[src/rtl/fp16_pkg.sv]
// Shared binary16 field widths, special encodings and field classification helpers.
package fp16_pkg;
  localparam int EXP_W = 5;
  localparam int MAN_W = 10;
  localparam int BIAS  = 15;

  localparam logic [15:0] QNAN = 16'h7E00;
  localparam logic [15:0] PINF = 16'h7C00;
  localparam logic [15:0] NINF = 16'hFC00;

  typedef struct packed {
    logic             sign;
    logic [EXP_W-1:0] exp;
    logic [MAN_W-1:0] man;
  } fp16_t;

  // Subnormals count as zero because they are flushed on input.
  function automatic logic fp_is_zero(input fp16_t x);
    return x.exp == {EXP_W{1'b0}};
  endfunction

  function automatic logic fp_is_inf(input fp16_t x);
    return (x.exp == {EXP_W{1'b1}}) && (x.man == {MAN_W{1'b0}});
  endfunction

  function automatic logic fp_is_nan(input fp16_t x);
    return (x.exp == {EXP_W{1'b1}}) && (x.man != {MAN_W{1'b0}});
  endfunction
endpackage

[src/rtl/cla_adder.sv]
// Parameterized adder built from 4-bit carry-lookahead blocks; W must be a multiple of 4.
module cla_adder #(
  parameter int W = 28
) (
  input  logic [W-1:0] a,
  input  logic [W-1:0] b,
  input  logic         cin,
  output logic [W-1:0] s,
  output logic         cout
);
  localparam int NB = W / 4;

  logic [W-1:0] g_s;
  logic [W-1:0] p_s;
  logic [W-1:0] c_s;
  logic [NB:0]  bc_s;

  // In-block lookahead carries; block carry-out formed from block generate/propagate.
  always_comb begin
    g_s     = a & b;
    p_s     = a ^ b;
    c_s     = {W{1'b0}};
    bc_s    = {(NB+1){1'b0}};
    bc_s[0] = cin;
    for (int k = 0; k < NB; k++) begin
      c_s[4*k]   = bc_s[k];
      c_s[4*k+1] = g_s[4*k] | (p_s[4*k] & bc_s[k]);
      c_s[4*k+2] = g_s[4*k+1] | (p_s[4*k+1] & g_s[4*k])
                 | (p_s[4*k+1] & p_s[4*k] & bc_s[k]);
      c_s[4*k+3] = g_s[4*k+2] | (p_s[4*k+2] & g_s[4*k+1])
                 | (p_s[4*k+2] & p_s[4*k+1] & g_s[4*k])
                 | (p_s[4*k+2] & p_s[4*k+1] & p_s[4*k] & bc_s[k]);
      bc_s[k+1]  = g_s[4*k+3] | (p_s[4*k+3] & g_s[4*k+2])
                 | (p_s[4*k+3] & p_s[4*k+2] & g_s[4*k+1])
                 | (p_s[4*k+3] & p_s[4*k+2] & p_s[4*k+1] & g_s[4*k])
                 | (p_s[4*k+3] & p_s[4*k+2] & p_s[4*k+1] & p_s[4*k] & bc_s[k]);
    end
    s    = p_s ^ c_s;
    cout = bc_s[NB];
  end
endmodule

[src/rtl/fp_mac.sv]
// Binary16 multiply-add out = in*weight + acc, single truncation, 2-register pipeline.
// Define FPMAC_CLA_ADDER_EN to build the stage-2 significand adder from cla_adder blocks.
module fp_mac
  import fp16_pkg::*;
(
  input  logic        CLK,
  input  logic        RST,
  input  logic [15:0] in,
  input  logic [15:0] weight,
  input  logic [15:0] acc,
  output logic [15:0] out,
  output logic        overflow,
  output logic        sub
);
  // 22-bit significand in [27:6]; the six low bits hold guard bits and the sticky in bit 0.
  localparam int SW = 28;
  localparam logic signed [7:0] ZERO_EXP = -8'sd64;

  fp16_t a_s, b_s, c_s;
  logic a_zero_s, b_zero_s, c_zero_s, a_inf_s, b_inf_s, c_inf_s, any_nan_s;
  logic p_inf_s, p_zero_s, p_sign_s, p_big_s;
  logic [21:0] prod_s, p_sig_s, c_sig_s, big_sig_s, sml_sig_s;
  logic signed [7:0] p_exp_s, c_exp_s, big_exp_s, sml_exp_s;
  logic [7:0] shamt_s;
  logic [SW-1:0] sml_x_s, mask_s;

  logic spec_d, spec_q, sign_d, sign_q, zsign_d, zsign_q, eff_sub_d, eff_sub_q, s1_sub_d, s1_sub_q;
  logic [15:0] spec_val_d, spec_val_q;
  logic signed [7:0] exp_d, exp_q;
  logic [SW-1:0] big_d, big_q, small_d, small_q;

  logic [SW-1:0] addend_s, sum_s;
  logic cout_s;
  logic [SW:0] mag_s;
  logic [4:0] lead_s;
  logic signed [7:0] res_exp_s;
  logic [9:0] mant_s;
  logic [15:0] out_d, out_q;
  logic ovf_d, ovf_q, sub_d, sub_q;

  // Stage 1: exact product, special-case detection, operand ordering and alignment.
  always_comb begin
    a_s = fp16_t'(in);
    b_s = fp16_t'(weight);
    c_s = fp16_t'(acc);
    a_zero_s  = fp_is_zero(a_s);
    b_zero_s  = fp_is_zero(b_s);
    c_zero_s  = fp_is_zero(c_s);
    a_inf_s   = fp_is_inf(a_s);
    b_inf_s   = fp_is_inf(b_s);
    c_inf_s   = fp_is_inf(c_s);
    any_nan_s = fp_is_nan(a_s) | fp_is_nan(b_s) | fp_is_nan(c_s);
    p_inf_s   = a_inf_s | b_inf_s;
    p_zero_s  = a_zero_s | b_zero_s;
    p_sign_s  = a_s.sign ^ b_s.sign;
    prod_s    = {11'd0, 1'b1, a_s.man} * {11'd0, 1'b1, b_s.man};

    if (p_zero_s) begin
      p_sig_s = 22'd0;
      p_exp_s = ZERO_EXP;
    end else if (prod_s[21]) begin
      p_sig_s = prod_s;
      p_exp_s = $signed({3'b000, a_s.exp}) + $signed({3'b000, b_s.exp}) - 8'(BIAS) + 8'sd1;
    end else begin
      p_sig_s = {prod_s[20:0], 1'b0};
      p_exp_s = $signed({3'b000, a_s.exp}) + $signed({3'b000, b_s.exp}) - 8'(BIAS);
    end

    if (c_zero_s) begin
      c_sig_s = 22'd0;
      c_exp_s = ZERO_EXP;
    end else begin
      c_sig_s = {1'b1, c_s.man, 11'd0};
      c_exp_s = $signed({3'b000, c_s.exp});
    end

    // Larger magnitude goes first so an effective subtraction never goes negative.
    p_big_s = (p_exp_s > c_exp_s) || ((p_exp_s == c_exp_s) && (p_sig_s >= c_sig_s));
    if (p_big_s) begin
      big_sig_s = p_sig_s;  big_exp_s = p_exp_s;  sign_d = p_sign_s;
      sml_sig_s = c_sig_s;  sml_exp_s = c_exp_s;
    end else begin
      big_sig_s = c_sig_s;  big_exp_s = c_exp_s;  sign_d = c_s.sign;
      sml_sig_s = p_sig_s;  sml_exp_s = p_exp_s;
    end

    shamt_s = 8'(big_exp_s - sml_exp_s);
    sml_x_s = {sml_sig_s, 6'd0};
    mask_s  = ~({SW{1'b1}} << shamt_s);
    small_d = (sml_x_s >> shamt_s) | {{(SW-1){1'b0}}, |(sml_x_s & mask_s)};
    big_d   = {big_sig_s, 6'd0};
    exp_d   = big_exp_s;

    eff_sub_d = p_sign_s ^ c_s.sign;
    zsign_d   = p_sign_s & c_s.sign;
    spec_d    = any_nan_s | p_inf_s | c_inf_s;
    s1_sub_d  = eff_sub_d & ~p_zero_s & ~c_zero_s & ~spec_d;

    if (any_nan_s || (a_inf_s && b_zero_s) || (b_inf_s && a_zero_s)
        || (p_inf_s && c_inf_s && eff_sub_d)) begin
      spec_val_d = QNAN;
    end else if (p_inf_s) begin
      spec_val_d = p_sign_s ? NINF : PINF;
    end else if (c_inf_s) begin
      spec_val_d = c_s.sign ? NINF : PINF;
    end else begin
      spec_val_d = 16'h0000;
    end
  end

  // Stage 1 pipeline register.
  always_ff @(posedge CLK or posedge RST) begin
    if (RST) begin
      spec_q <= 1'b0;  spec_val_q <= 16'h0000;  sign_q <= 1'b0;  zsign_q <= 1'b0;
      eff_sub_q <= 1'b0;  s1_sub_q <= 1'b0;  exp_q <= 8'sd0;
      big_q <= {SW{1'b0}};  small_q <= {SW{1'b0}};
    end else begin
      spec_q <= spec_d;  spec_val_q <= spec_val_d;  sign_q <= sign_d;  zsign_q <= zsign_d;
      eff_sub_q <= eff_sub_d;  s1_sub_q <= s1_sub_d;  exp_q <= exp_d;
      big_q <= big_d;  small_q <= small_d;
    end
  end

  assign addend_s = eff_sub_q ? ~small_q : small_q;

`ifdef FPMAC_CLA_ADDER_EN
  cla_adder #(.W(SW)) u_cla_adder (
    .a    (big_q),
    .b    (addend_s),
    .cin  (eff_sub_q),
    .s    (sum_s),
    .cout (cout_s)
  );
`else
  // Behavioural significand adder.
  always_comb begin
    {cout_s, sum_s} = {1'b0, big_q} + {1'b0, addend_s} + {{SW{1'b0}}, eff_sub_q};
  end
`endif

  // Stage 2: normalize, truncate and classify the result.
  always_comb begin
    mag_s  = {cout_s ^ eff_sub_q, sum_s};
    lead_s = 5'd0;
    for (int i = 0; i <= SW; i++) begin
      lead_s = mag_s[i] ? 5'(i) : lead_s;
    end
    res_exp_s = exp_q + $signed({3'b000, lead_s}) - 8'(SW - 1);
    mant_s    = 10'({mag_s, 10'd0} >> lead_s);
    sub_d     = s1_sub_q;
    ovf_d     = 1'b0;
    if (spec_q) begin
      out_d = spec_val_q;
    end else if (mag_s == {(SW+1){1'b0}}) begin
      out_d = {zsign_q, 15'd0};
    end else if (res_exp_s > 8'sd30) begin
      out_d = sign_q ? NINF : PINF;
      ovf_d = 1'b1;
    end else if (res_exp_s < 8'sd1) begin
      out_d = {sign_q, 15'd0};
    end else begin
      out_d = {sign_q, res_exp_s[4:0], mant_s};
    end
  end

  // Stage 2 output register.
  always_ff @(posedge CLK or posedge RST) begin
    if (RST) begin
      out_q <= 16'h0000;  ovf_q <= 1'b0;  sub_q <= 1'b0;
    end else begin
      out_q <= out_d;  ovf_q <= ovf_d;  sub_q <= sub_d;
    end
  end

  assign out      = out_q;
  assign overflow = ovf_q;
  assign sub      = sub_q;
endmodule

[config.mk]
export PLATFORM = ihp-sg13g2
export DESIGN_NAME = fp_mac
export DESIGN_NICKNAME = d
export VERILOG_FILES = /design/src/rtl/fp16_pkg.sv /design/src/rtl/cla_adder.sv /design/src/rtl/fp_mac.sv
export SDC_FILE = /design/constraint.sdc
export NUM_CORES = 1
export LEC_CHECK = 0
export ABC_AREA = 0
export BUFFER_PORTS_ARGS = -buffer_cell sg13g2_buf_1
export CAP_MARGIN = 20
export CORE_MARGIN = 20
export CORE_UTILIZATION = 65
export CTS_BUF_LIST = sg13g2_buf_4 sg13g2_buf_8 sg13g2_buf_16
export DETAILED_ROUTE_END_ITERATION = 6
export GPL_ROUTABILITY_DRIVEN = 0
export PLACE_DENSITY = 0.82
export SLEW_MARGIN = 20
export SYNTH_ARGS = -nofsm -noshare
export SYNTH_HDL_FRONTEND = slang
export SYNTH_HIERARCHICAL = 1
export SYNTH_SLANG_ARGS = --single-unit
[constraint.sdc]
create_clock -name CLK -period 13.25 [get_ports CLK]
set_clock_uncertainty 0.1 [all_clocks]
set_input_delay 0 -clock CLK [delete_from_list [all_inputs] [get_ports CLK]]
set_output_delay 0 -clock CLK [all_outputs]
set_load 0.005 [all_outputs]
## After elaboration in Yosys (flattened, before gate mapping)

Index checks and enable logic that the tools add are counted.
Widths: inputs -> output; s select.

| operators by class | value |
|---|---|
| mux-type cells | 53 |
| order comparisons | 4 |
| $add $sub $neg | 8 |
| shift-type cells | 3 |
| reductions and logical operators | 26 |
| multiply operators | 1 |
| bitwise gates (word level) | 20 |
| equal/unequal tests | 4 |

Operator list:

| kind | count |
|---|---|
| $mux 16 | 9 |
| $mux 22 | 5 |
| $mux 5 | 13 |
| $not 28->28 | 2 |
| $mux 8 | 5 |
| $shr 39x5->10 | 1 |
| $mux 4 | 8 |
| $logic_not 10->1 | 3 |
| $reduce_bool 10->1 | 3 |
| $add 28x28->29 | 1 |
| $add 29x1->29 | 1 |
| $logic_not 29->1 | 1 |
| $and 28x28->28 | 1 |
| $mux 28 | 1 |
| $or 28x1->28 | 1 |
| $reduce_or 28->1 | 1 |
| $shl 28x8->28 const A | 1 |
| $shr 28x8->28 | 1 |
| $ge 22x22->1 | 1 |
| $mul 11x11->22 | 1 |
| $eq 5x5->1 const B | 3 |
| $logic_not 5->1 | 3 |
| $mux 15 | 1 |
| $mux 3 | 4 |
| other kinds (18) | 48 |

| word-level totals | value |
|---|---|
| register bits | 97 |
| logic and storage cells | 131 |
| input port bits | 50 |

## Logic depth before layout (Yosys ltp)

Gate-level depths: netlist (run 1).

| logic depth | value |
|---|---|
| depth in word-level cells | 39 |
| depth in mapped cells | 44 |
| depth with buffers taken out | 29 |

## Least setup slack after synthesis (run 1)

OpenSTA, ideal clock, no wires.

| timing | value |
|---|---|
| kind | input to register |
| start point | input weight[8] |
| end point | register small_q[0] |
| arrival | 4.358 ns |
| slack | 8.665 ns |
| stages on the path | 39 |
| cell sequence | buf_2 buf_8 inv_1 a21o_1 a221oi_1 and4_1 buf_1 mux2_1 and2_1 buf_1 mux2_1 nor3_1 xnor2_1 nor4_1 a221oi_1 nand3b_1 a21o_1 a21oi_2 [... 3 more ...] and2_1 buf_2 nor3_2 nand3_1 a221oi_1 nand3b_1 nand4_1 buf_2 buf_8 mux2_2 xor2_1 buf_4 nor4_1 o21ai_1 or2_1 nor2b_1 nor4_2 nand3b_1 |

| on the way | value |
|---|---|
| longest elaborated chain between the ends | 13 |

RTL lines:

| item | line | RTL |
|---|---|---|
| start, declared | fp_mac.sv:9 | `input logic [15:0] weight,` |
| $mul 11x11->22 (*) | fp_mac.sv:56 | `prod_s = {11'd0, 1'b1, a_s.man} * {11'd0, 1'b1, b_s.man};` |
| $mux 22 or $mux 8 (tied branches) | fp_mac.sv:61 | `end else if (prod_s[21]) begin` |
| $mux 22 or $mux 8 (tied branches) | fp_mac.sv:58 | `if (p_zero_s) begin` |
| $ge 22x22->1 or $eq 8x8->1 (tied branches) | fp_mac.sv:78 | `p_big_s = (p_exp_s > c_exp_s) \|\| ((p_exp_s == c_exp_s) && (p_sig_s >= c_sig_s));` |
| $logic_and 1x1->1 | fp_mac.sv:78 |  |
| $logic_or 1x1->1 | fp_mac.sv:78 |  |
| $mux 8 | fp_mac.sv:79 | `if (p_big_s) begin` |
| $sub 8x8->8 | fp_mac.sv:87 | `shamt_s = 8'(big_exp_s - sml_exp_s);` |
| $shl 28x8->28 | fp_mac.sv:89 | `mask_s = ~({SW{1'b1}} << shamt_s);` |
| $not 28->28 | fp_mac.sv:89 |  |
| $and 28x28->28 | fp_mac.sv:90 | `small_d = (sml_x_s >> shamt_s) \| {{(SW-1){1'b0}}, \|(sml_x_s & mask_s)};` |
| $reduce_or 28->1 | fp_mac.sv:90 |  |
| $or 28x1->28 (*) | fp_mac.sv:90 |  |
| via small_d[0] | fp_mac.sv:30 | `logic [SW-1:0] big_d, big_q, small_d, small_q;` |
| end signal, assigned | fp_mac.sv:116 | `big_q <= {SW{1'b0}}; small_q <= {SW{1'b0}};` |
| end signal, assigned | fp_mac.sv:120 | `big_q <= big_d; small_q <= small_d;` |
| end, declared | fp_mac.sv:30 |  |

The timed path passes the listed nets; every way through them passes the cells marked *.

## Worst setup path in the final report (run 1)

| timing | value |
|---|---|
| start point | input in[6] |
| end point | register small_q[9] |

| on the way | value |
|---|---|
| longest elaborated chain between the ends | 10 |

RTL lines:

| item | line | RTL |
|---|---|---|
| start, declared | fp_mac.sv:8 | `input logic [15:0] in,` |
| $mul 11x11->22 (*) | fp_mac.sv:56 |  |
| $mux 22 or $mux 8 (tied branches) | fp_mac.sv:61 |  |
| $mux 22 or $mux 8 (tied branches) | fp_mac.sv:58 |  |
| $ge 22x22->1 or $eq 8x8->1 (tied branches) | fp_mac.sv:78 |  |
| $logic_and 1x1->1 | fp_mac.sv:78 |  |
| $logic_or 1x1->1 | fp_mac.sv:78 |  |
| $mux 8 | fp_mac.sv:79 |  |
| $sub 8x8->8 | fp_mac.sv:87 |  |
| $shr 28x8->28 (*) | fp_mac.sv:90 |  |
| $or 28x1->28 (*) | fp_mac.sv:90 |  |
| via small_d[9] | fp_mac.sv:30 |  |

Marks and branches as above.

==> results of run 1 <==
## registers in the layout, indices dropped and copies added (netlist names)
register    flops
big_q          22
eff_sub_q       1
exp_q           7
out            16
overflow        1
s1_sub_q        1
sign_q          1
small_q        28
spec_val_q      3
sub             1
zsign_q         1
## power by group
part           internal, mW  total, mW  switching (mW)
sequential            0.495      0.551          0.0563
clock                 0.184      0.269          0.0844
combinational          1.28       3.09            1.81
## metal layers
metal | vias to the layer above | track usage | part of all wire
Metal1 | 10174 | - | -
Metal2 | 9709 | 0.3545 | 0.50
Metal3 | 1394 | 0.1715 | 0.39
Metal4 | 12 | 0.01541 | 0.12
Metal5 | - | 0 | 0.00071
## through the flow
step                      instances    util  hold WS [ns]
after floorplan                3006       -      -0.01346
after global placement         2924  0.6320       0.08427
after detailed placement       2924  0.6320       0.08646
after CTS                      2971  0.6535       0.02269
after global routing           2971  0.6535       0.02807
final                          2971  0.6535       0.04884
## cells by family after synthesis
group	after synthesis
AOI/OAI and AO/OA	777
xor gates and xnor gates	265
buffers and inverters	471
DFF	82
muxes	131
and+or+nand+nor	1280
## worst paths after layout
kind | depth (start not counted) | to
max | 37 | small_q[9]
min | 4 | big_q[18]
max reg2reg | 30 | out[3]
min reg2reg | 0 | sub
max in group asynchronous | 7 | big_q[16]
min in group asynchronous | 3 | out[14]
## cell type report
class / count / area [um2]
clock buffers: 17 / 749.3
inverters: 98 / 537.1
clock inverters: 14 / 76.20
repair buffers: 307 / 2373
flip-flops and latches: 82 / 4017
fillers: 2752 / 17470
multi-input cells: 2453 / 25200
## critical path: cells and delay by family
family                    cells  cell delay, ns
xor gates and xnor gates      1            0.32
and+or+nand+nor              15            2.28
muxes                         3            0.38
AOI/OAI and AO/OA             6            1.19
buffers and inverters        12            2.26
## Yosys cell counts (all sizes together)
master / n
or4: 7
nor4: 35
nor2: 260
or2: 59
nand3: 100
nor2b: 73
a21o: 77
and3: 24
inv: 98
nand4: 46
o21ai: 305
dfrbpq: 82
mux2: 125
xor2: 100
nand2b: 91
nand3b: 31
nor3: 73
mux4: 6
and2: 92
a22oi: 80
a221oi: 59
nand2: 361
or3: 15
xnor2: 165
buf: 373
and4: 13
a21oi: 256
## cell usage in the layout, fill, tap and decap left out, types with 16 or more instances in the layout
cell / count
or2_1: 59
inv_1: 110
buf_16: 16
xor2_1: 100
a21oi_1: 254
nand2_1: 359
a22oi_1: 80
dfrbpq_1: 82
buf_1: 291
nand3_1: 100
nor3_1: 71
nor2_1: 259
nor2b_1: 73
nand4_1: 46
nand3b_1: 31
a21o_1: 77
and2_1: 92
xnor2_1: 165
nor4_1: 33
mux2_1: 124
nand2b_1: 90
and3_1: 24
a221oi_1: 59
dlygate4sd3_1: 16
o21ai_1: 305
==> results.yml, run 1 <==
floorplan:
  die_area_um2: 71130
  fp.coreArea_um2: 50420
  rows: 59
  io_pins: 68
  initial_utilization: 0.6626
  fp.dieH_um: 266.7
  num_tap_cells: 0
  die_x_um: 266.7
synthesis:
  yosys.area.top_type_share: 0.1203
  syn_inst: 3006
  synth_comb_area_leader: "simple AND/OR/NAND/NOR gates"
  yosysTopAreaCell: "dfrbpq_1"
  ys_types: 39
  ys_top_cells_by_area: "dfrbpq_1 (12%), o21ai_1 (8.3%), nand2_1 (7.8%), xnor2_1 (7.2%), a21oi_1 (6.9%)"
  synth_compound_area_frac: 0.2336
  syn_avg_cell_area_um2: 11.11
  yosys.area_share.simple: 0.3307
  synth_seq_area_share: 0.1203
  muxShareOfSynthArea: 0.07479
  syn_area_um2: 33410
  synth-seq-cells: 82
  synthXorXnorAreaFrac: 0.1151
  ys_warn_count: 3
  syn-num-nets: 3056
clocking:
  insertion_delay_ns: 0.30
  cts.sinks: 82
  cts_resized: 0
  numCtsBuffers: 17
  cts_setup_buffers: 0
  tritoncts: "built"
  cts_buffer_depth: 2
  clk_root_buffer_cell: "buf_8"
  cts_hold_buf: 16
  clk_pin_slew_worst_paths_ns: 0.03
  cts-htree-levels: 4
sta:
  fin_ws_ns: 6.895
  maxSlewViolCount: 0
  rsz0062_at_grt: "no"
  period_needed_ns: 6.355
  max_freq_mhz: 157.4
  finalCritPeriodShare: 0.4796
  setup_viol: 0
  slew_headroom: 0.8199
  drv_fanout: 1
  tightest_slew_ns: 0.4516
  fin_tns_setup_ns: 0
  hold_violations: 0
worst_setup_path:
  required_ns: 13.31
  timing.rr.start: "eff_sub_q"
  startpoint_type: "input port"
  worstPathMaxFanout: 8
  regToRegSetupSlack_ns: 7.75
  slowest_stage: "a221oi_1"
  cpPeakStageDelay_ns: 0.35
  critPathKind: "input port to flip-flop"
  crit_path_end_kind: "flip-flop"
  cpMostUsedCell: "buf_1"
  cp-startpoint: "in[6]"
  arrival_ns: 6.42
grt:
  grt_pass1_wl_um: 117200
  grt_pass1_vias: 18801
  overflow: 0
  antenna_found_initial: 0
  grt_start_max_net_pins: 17
  grtUsageTotal: 0.1299
routing:
  detail_route.wl_per_cell_um: 24.68
  wirelength_um: 73340
  wl_metal2_um: 36410
  drt_iter0_drc: 2070
  via_per_inst: 7.166
  vias: 21289
  ant_nets: 0
  drc: 0
  dr_wl_metal3_um: 28390
  dr_wl_metal4_um: 8482
  first_pass_iters: 7
status:
  status: "finished, violations left"
  violations: "fanout limit"
cells_and_area:
  stdcell_area_um2: 32950
  fin_nets: 3009
  n_antenna_cell: 0
  drive_above_1_share: 0.01010
  area.growth.synth_to_final_pct: -1.369
placement:
  dpl.hpwl_um: 59730
  placed_cell_area_um2: 31860
  place_ws_ns: 6.708
  port_buffers: 67
power:
  finalPower_mw: 3.915
  powerDensity_nw_per_um2: 118.8
  vdd_ir_drop_max_mv: 3.470
  p_leak_nw: 1244
hold_path:
  hold_class: "input port to flip-flop"
  min_from: "acc[1]"
run:
  cap_violations: 0
Note: power is estimated with default switching activity, not from simulation.
==> run 2: changes to the inputs <==
--- a/config.mk
+++ b/config.mk
@@ -9,11 +9,11 @@
 export BUFFER_PORTS_ARGS = -buffer_cell sg13g2_buf_1
 export CAP_MARGIN = 20
 export CORE_MARGIN = 20
-export CORE_UTILIZATION = 65
+export CORE_UTILIZATION = 60
 export CTS_BUF_LIST = sg13g2_buf_4 sg13g2_buf_8 sg13g2_buf_16
 export DETAILED_ROUTE_END_ITERATION = 6
 export GPL_ROUTABILITY_DRIVEN = 0
-export PLACE_DENSITY = 0.82
+export PLACE_DENSITY = 0.8
 export SLEW_MARGIN = 20
 export SYNTH_ARGS = -nofsm -noshare
 export SYNTH_HDL_FRONTEND = slang
==> constraint.sdc (replaced) <==
create_clock -name CLK -period 5.25 [get_ports CLK]
set_clock_uncertainty 0.1 [all_clocks]
set_input_delay 0 -clock CLK [delete_from_list [all_inputs] [get_ports CLK]]
set_output_delay 0 -clock CLK [all_outputs]
set_load 0.005 [all_outputs]
==> results.yml, run 2 (same netlist as run 1, synthesis figures left out) <==
power:
  finalPower_mw: 10.57
  powerDensity_nw_per_um2: 300.9
  vdd_ir_drop_max_mv: 9.835
  switching_power_mw: 5.237
  clkPwrFrac: 0.065
  internal-power_mw: 5.335
  combPwrFrac: 0.802
  switching_share: 0.4953
  p_leak_nw: 1383
  pwr-share-seq: 0.133
grt:
  grt_use_metal4: 0.01035
  top_usage_layer: "Metal2"
  grt_pass1_wl_um: 122600
  gr-usage-metal2: 0.3340
  grt_pass1_vias: 19658
  grtUsageTotal: 0.1277
  antenna_found_initial: 0
  use_metal3: 0.1838
  grt_start_max_net_pins: 17
  overflow: 0
cells_and_area:
  largest-register: "small_q"
  n_antenna_cell: 0
  final_cell_mix: "buf_1 (442), nand2_1 (356), o21ai_1 (305)"
  area.growth.synth_to_final_pct: 5.192
  largest_register_ffs: 28
  fin_nets: 3249
  layout_commonest_cell: "buf_1"
  drive_above_1_share: 0.04453
routing:
  ant_nets: 0
  detail_route.wl_per_cell_um: 24.76
  via_per_inst: 6.969
  first_pass_iters: 5
  wirelength_um: 79520
  vias: 22378
  drc: 0
  drt_iter0_drc: 1978
floorplan:
  fp.coreArea_um2: 54340
  die_area_um2: 76160
  io_pins: 68
  initial_utilization: 0.6148
  die_x_um: 276.0
  fp.dieH_um: 276.0
  rows: 61
  num_tap_cells: 0
worst_setup_path:
  worstPathMaxFanout: 8
  startpoint_type: "input port"
  crit_path_end_kind: "flip-flop"
  required_ns: 5.31
  cpPeakStageDelay_ns: 0.21
  arrival_ns: 5.20
  timing.rr.start: "small_q[0]"
  cp-startpoint: "in[3]"
  slowest_stage: "mux2_1"
  critPathKind: "input port to flip-flop"
placement:
  place_ws_ns: -0.2192
  dpl.hpwl_um: 63190
  port_buffers: 67
sta:
  maxSlewViolCount: 0
  rsz0062_at_grt: "yes"
  tightest_slew_ns: 0.5166
  fin_ws_ns: 0.1161
  whs_ns: 0.03523
  finalCritPeriodShare: 0.9779
  period_needed_ns: 5.134
  setup_viol: 0
  hold_violations: 0
  drv_fanout: 1
  slew_headroom: 0.7940
  max_freq_mhz: 194.8
clocking:
  insertion_delay_ns: 0.30
  cts_buffer_depth: 2
  cts-htree-levels: 4
  clk_root_buffer_cell: "buf_8"
  cts.sinks: 82
  tritoncts: "built"
  numCtsBuffers: 17
  clk_pin_slew_worst_paths_ns: 0.03
hold_path:
  min_from: "weight[12]"
  hold_class: "input port to flip-flop"
status:
  status: "finished, violations left"
  violations: "fanout limit"
run:
  cap_violations: 0
[run 2: cell count changes in the layout (fill, tap and decap cells not counted), sizes merged]
cell	previous run	this run
buf	308	548
[run 2: stage by stage]
stage	std cells	setup TNS (ns)	cell area, um2	util
6_report	3211	0	35140	0.6467
5_1_grt	3211	-2.850	35140	0.6467
4_1_cts	3102	0	34070	0.6270
3_5_place_dp	3055	-2.526	32980	0.6070
3_3_place_gp	3055	0	32980	0.6070
2_1_floorplan	3006	0	33410	-
[run 2: power by group through the flow]
stage	Sequential (mW)	Combinational [mW]	Clock [mW]
final	1.41	8.48	0.688
after floorplan	1.29	6.45	0
after detailed placement	1.40	7.90	0
after global routing	1.42	9.20	0.717
after global placement	1.39	7.62	0
after CTS	1.40	7.97	0.688
[run 2: final cells by class]
class	count	area, um2
sequential	82	4017
clock buffer	17	749.3
multi-input combinational	2453	25320
clock inverter	14	76.20
fill	2926	19200
timing repair buffer	547	4442
inverter	98	538.9
[run 2: critical path: cells and delay by family]
| family | cells | cell delay, ns |
|---|---|---|
| AOI/OAI and AO/OA | 12 | 1.42 |
| and+or+nand+nor | 6 | 0.65 |
| buffers and inverters | 13 | 1.73 |
| muxes | 1 | 0.21 |
| xor gates and xnor gates | 7 | 1.20 |
[run 2: layer usage]
metal   vias to the layer above  part of all wire  routed length [um]
Metal1                    10666                 -                   -
Metal3                     1518              0.40               32110
Metal2                    10177              0.48               38560
Metal5                        -            0.0010                  81
Metal4                       17              0.11                8758
[run 2: worst paths after layout]
path / end / slack (ns) / cells past startpoint
worst min register to register: sub / 0.09 / 0
worst max register to register: out[6] / 0.14 / 46
worst max-delay path: small_q[5] / 0.12 / 39
max in group asynchronous: big_q[13] / 3.91 / 6
worst min-delay path: spec_val_q[9] / 0.04 / 5
min in group asynchronous: small_q[26] / 0.30 / 3
[run 2: repair_timing]
action,in CTS,in global routing
endpoints found under the setup margin,0,51
hold buffers,16,0
setup buffers,0,109
gates resized for setup,0,62
endpoints found under the hold margin,18,0
==> run 3: changes to the inputs <==
--- a/config.mk
+++ b/config.mk
@@ -9,11 +9,10 @@
 export BUFFER_PORTS_ARGS = -buffer_cell sg13g2_buf_1
 export CAP_MARGIN = 20
 export CORE_MARGIN = 20
-export CORE_UTILIZATION = 60
+export CORE_UTILIZATION = 40
 export CTS_BUF_LIST = sg13g2_buf_4 sg13g2_buf_8 sg13g2_buf_16
 export DETAILED_ROUTE_END_ITERATION = 6
 export GPL_ROUTABILITY_DRIVEN = 0
-export PLACE_DENSITY = 0.8
 export SLEW_MARGIN = 20
 export SYNTH_ARGS = -nofsm -noshare
 export SYNTH_HDL_FRONTEND = slang
==> results.yml, run 3 (same netlist as run 1, synthesis figures left out) <==
floorplan:
  die_area_um2: 108200
  num_tap_cells: 0
  rows: 75
  fp.dieH_um: 329
  initial_utilization: 0.4085
  fp.coreArea_um2: 81780
  io_pins: 68
  die_x_um: 329
routing:
  dr_wl_metal4_um: 4837
  detail_route.wl_per_cell_um: 23.79
  ant_nets: 0
  via_per_inst: 6.530
  first_pass_iters: 5
  vias: 21211
  drt_iter0_drc: 1453
  wirelength_um: 77260
  dr_wl_metal3_um: 32380
  wl_metal2_um: 39970
  drc: 0
sta:
  period_needed_ns: 4.931
  fin_tns_setup_ns: 0
  whs_ns: 0.05845
  maxSlewViolCount: 0
  max_freq_mhz: 202.8
  setup_viol: 0
  fin_ws_ns: 0.3188
  hold_violations: 0
  tightest_slew_ns: 0.5276
  drv_fanout: 1
  slew_headroom: 0.7896
  finalCritPeriodShare: 0.9393
clocking:
  tritoncts: "built"
  numCtsBuffers: 17
  cts_buffer_depth: 2
  cts-htree-levels: 4
  insertion_delay_ns: 0.22
  clk_root_buffer_cell: "buf_16"
  cts.sinks: 82
  clk_pin_slew_worst_paths_ns: 0.03
worst_setup_path:
  crit_cells: 31
  cpLargestDelayFamily: "simple AND/OR/NAND/NOR gates"
  crit_path_end_kind: "flip-flop"
  required_ns: 5.23
  arrival_ns: 4.92
  cpPeakStageDelay_ns: 0.31
  startpoint_type: "flip-flop"
  cpMostUsedCell: "o21ai_1"
  cp_num_buf_inv: 4
  critPathKind: "flip-flop to flip-flop"
  worstPathMaxFanout: 8
  ff2ff_path_depth: 31
  slowest_stage: "or4_1"
status:
  status: "finished, violations left"
  violations: "fanout limit"
cells_and_area:
  final_cell_mix: "buf_1 (475), nand2_1 (358), o21ai_1 (305)"
  stdcell_area_um2: 35480
  layout_commonest_cell: "buf_1"
  drive_above_1_share: 0.04621
  largest-register: "small_q"
  fin_nets: 3284
  area.growth.synth_to_final_pct: 6.202
  largest_register_ffs: 28
run:
  cap_violations: 0
grt:
  grt_pass1_wl_um: 121500
  grt_start_max_net_pins: 17
  antenna_found_initial: 2
  overflow: 0
  grt_pass1_vias: 19601
  grtUsageTotal: 0.09041
hold_path:
  hold_class: "input port to flip-flop"
  hold_depth: 4
power:
  finalPower_mw: 10.62
  powerDensity_nw_per_um2: 299.4
  vdd_ir_drop_max_mv: 12.64
  p_leak_nw: 3004
placement:
  dpl.hpwl_um: 63790
  place_ws_ns: -0.1132
  placed_cell_area_um2: 33770
  port_buffers: 67
[run 3: cell types whose count changed in the layout (fill, tap and decap cells not counted), sizes merged]
cell         previous run  this run
antennanp               0         2
buf                   548       592
dlygate4sd3            16         7
[run 3: final timing paths]
kind                          endpoint        from  slack [ns]
min in group asynchronous      out[14]         RST        0.35
max in group asynchronous  small_q[18]         RST        4.03
hold reg to reg                    sub    s1_sub_q        0.09
hold / removal               big_q[20]      acc[3]        0.06
setup / recovery                out[3]  small_q[0]        0.32
setup reg to reg                out[3]  small_q[0]        0.32
[run 3: where the power goes]
group	internal [mW]	total [mW]	switching (mW)
clock	0.475	0.695	0.218
combinational	3.75	8.53	4.78
sequential	1.25	1.39	0.141
total	5.48	10.6	5.14
[run 3: layout make-up]
class / count / area [um2]
antenna: 2 / 10.89
sequential: 82 / 4019
fill: 5427 / 46300
multi-input combinational: 2453 / 25290
inverter: 98 / 537.1
clock buffer: 17 / 771.1
timing repair buffer: 582 / 4779
clock inverter: 14 / 76.20
[run 3: through the flow]
stage / util / std cells
after global placement: 0.4128 / 3135
after detailed placement: 0.4129 / 3136
after global routing: 0.4338 / 3248
final: 0.4338 / 3248
after floorplan: - / 3006
after CTS: 0.4246 / 3174
[run 3: repair_timing]
| item | in CTS | in global routing |
|---|---|---|
| gates resized for setup | 0 | 57 |
| endpoints found under the setup margin | 0 | 50 |
| endpoints found under the hold margin | 10 | 0 |
| hold buffers | 7 | 0 |
| setup buffers | 0 | 72 |
[run 3: worst register-to-register path, delay by kind of cell (launching register included)]
kind                      cells  stage delay [ns]
xor gates and xnor gates      2             0.39
DFF                           1             0.22
and+or+nand+nor              14             2.08
AOI/OAI and AO/OA            11             1.49
buffers and inverters         4             0.55
[run 3: metal layers]
metal   vias up  part of all wire  global-route usage
Metal5        -           0.00093                   0
Metal4       12             0.063            0.001615
Metal3      758              0.42              0.1367
Metal2     9714              0.52              0.2334
Metal1    10727                 -                   -
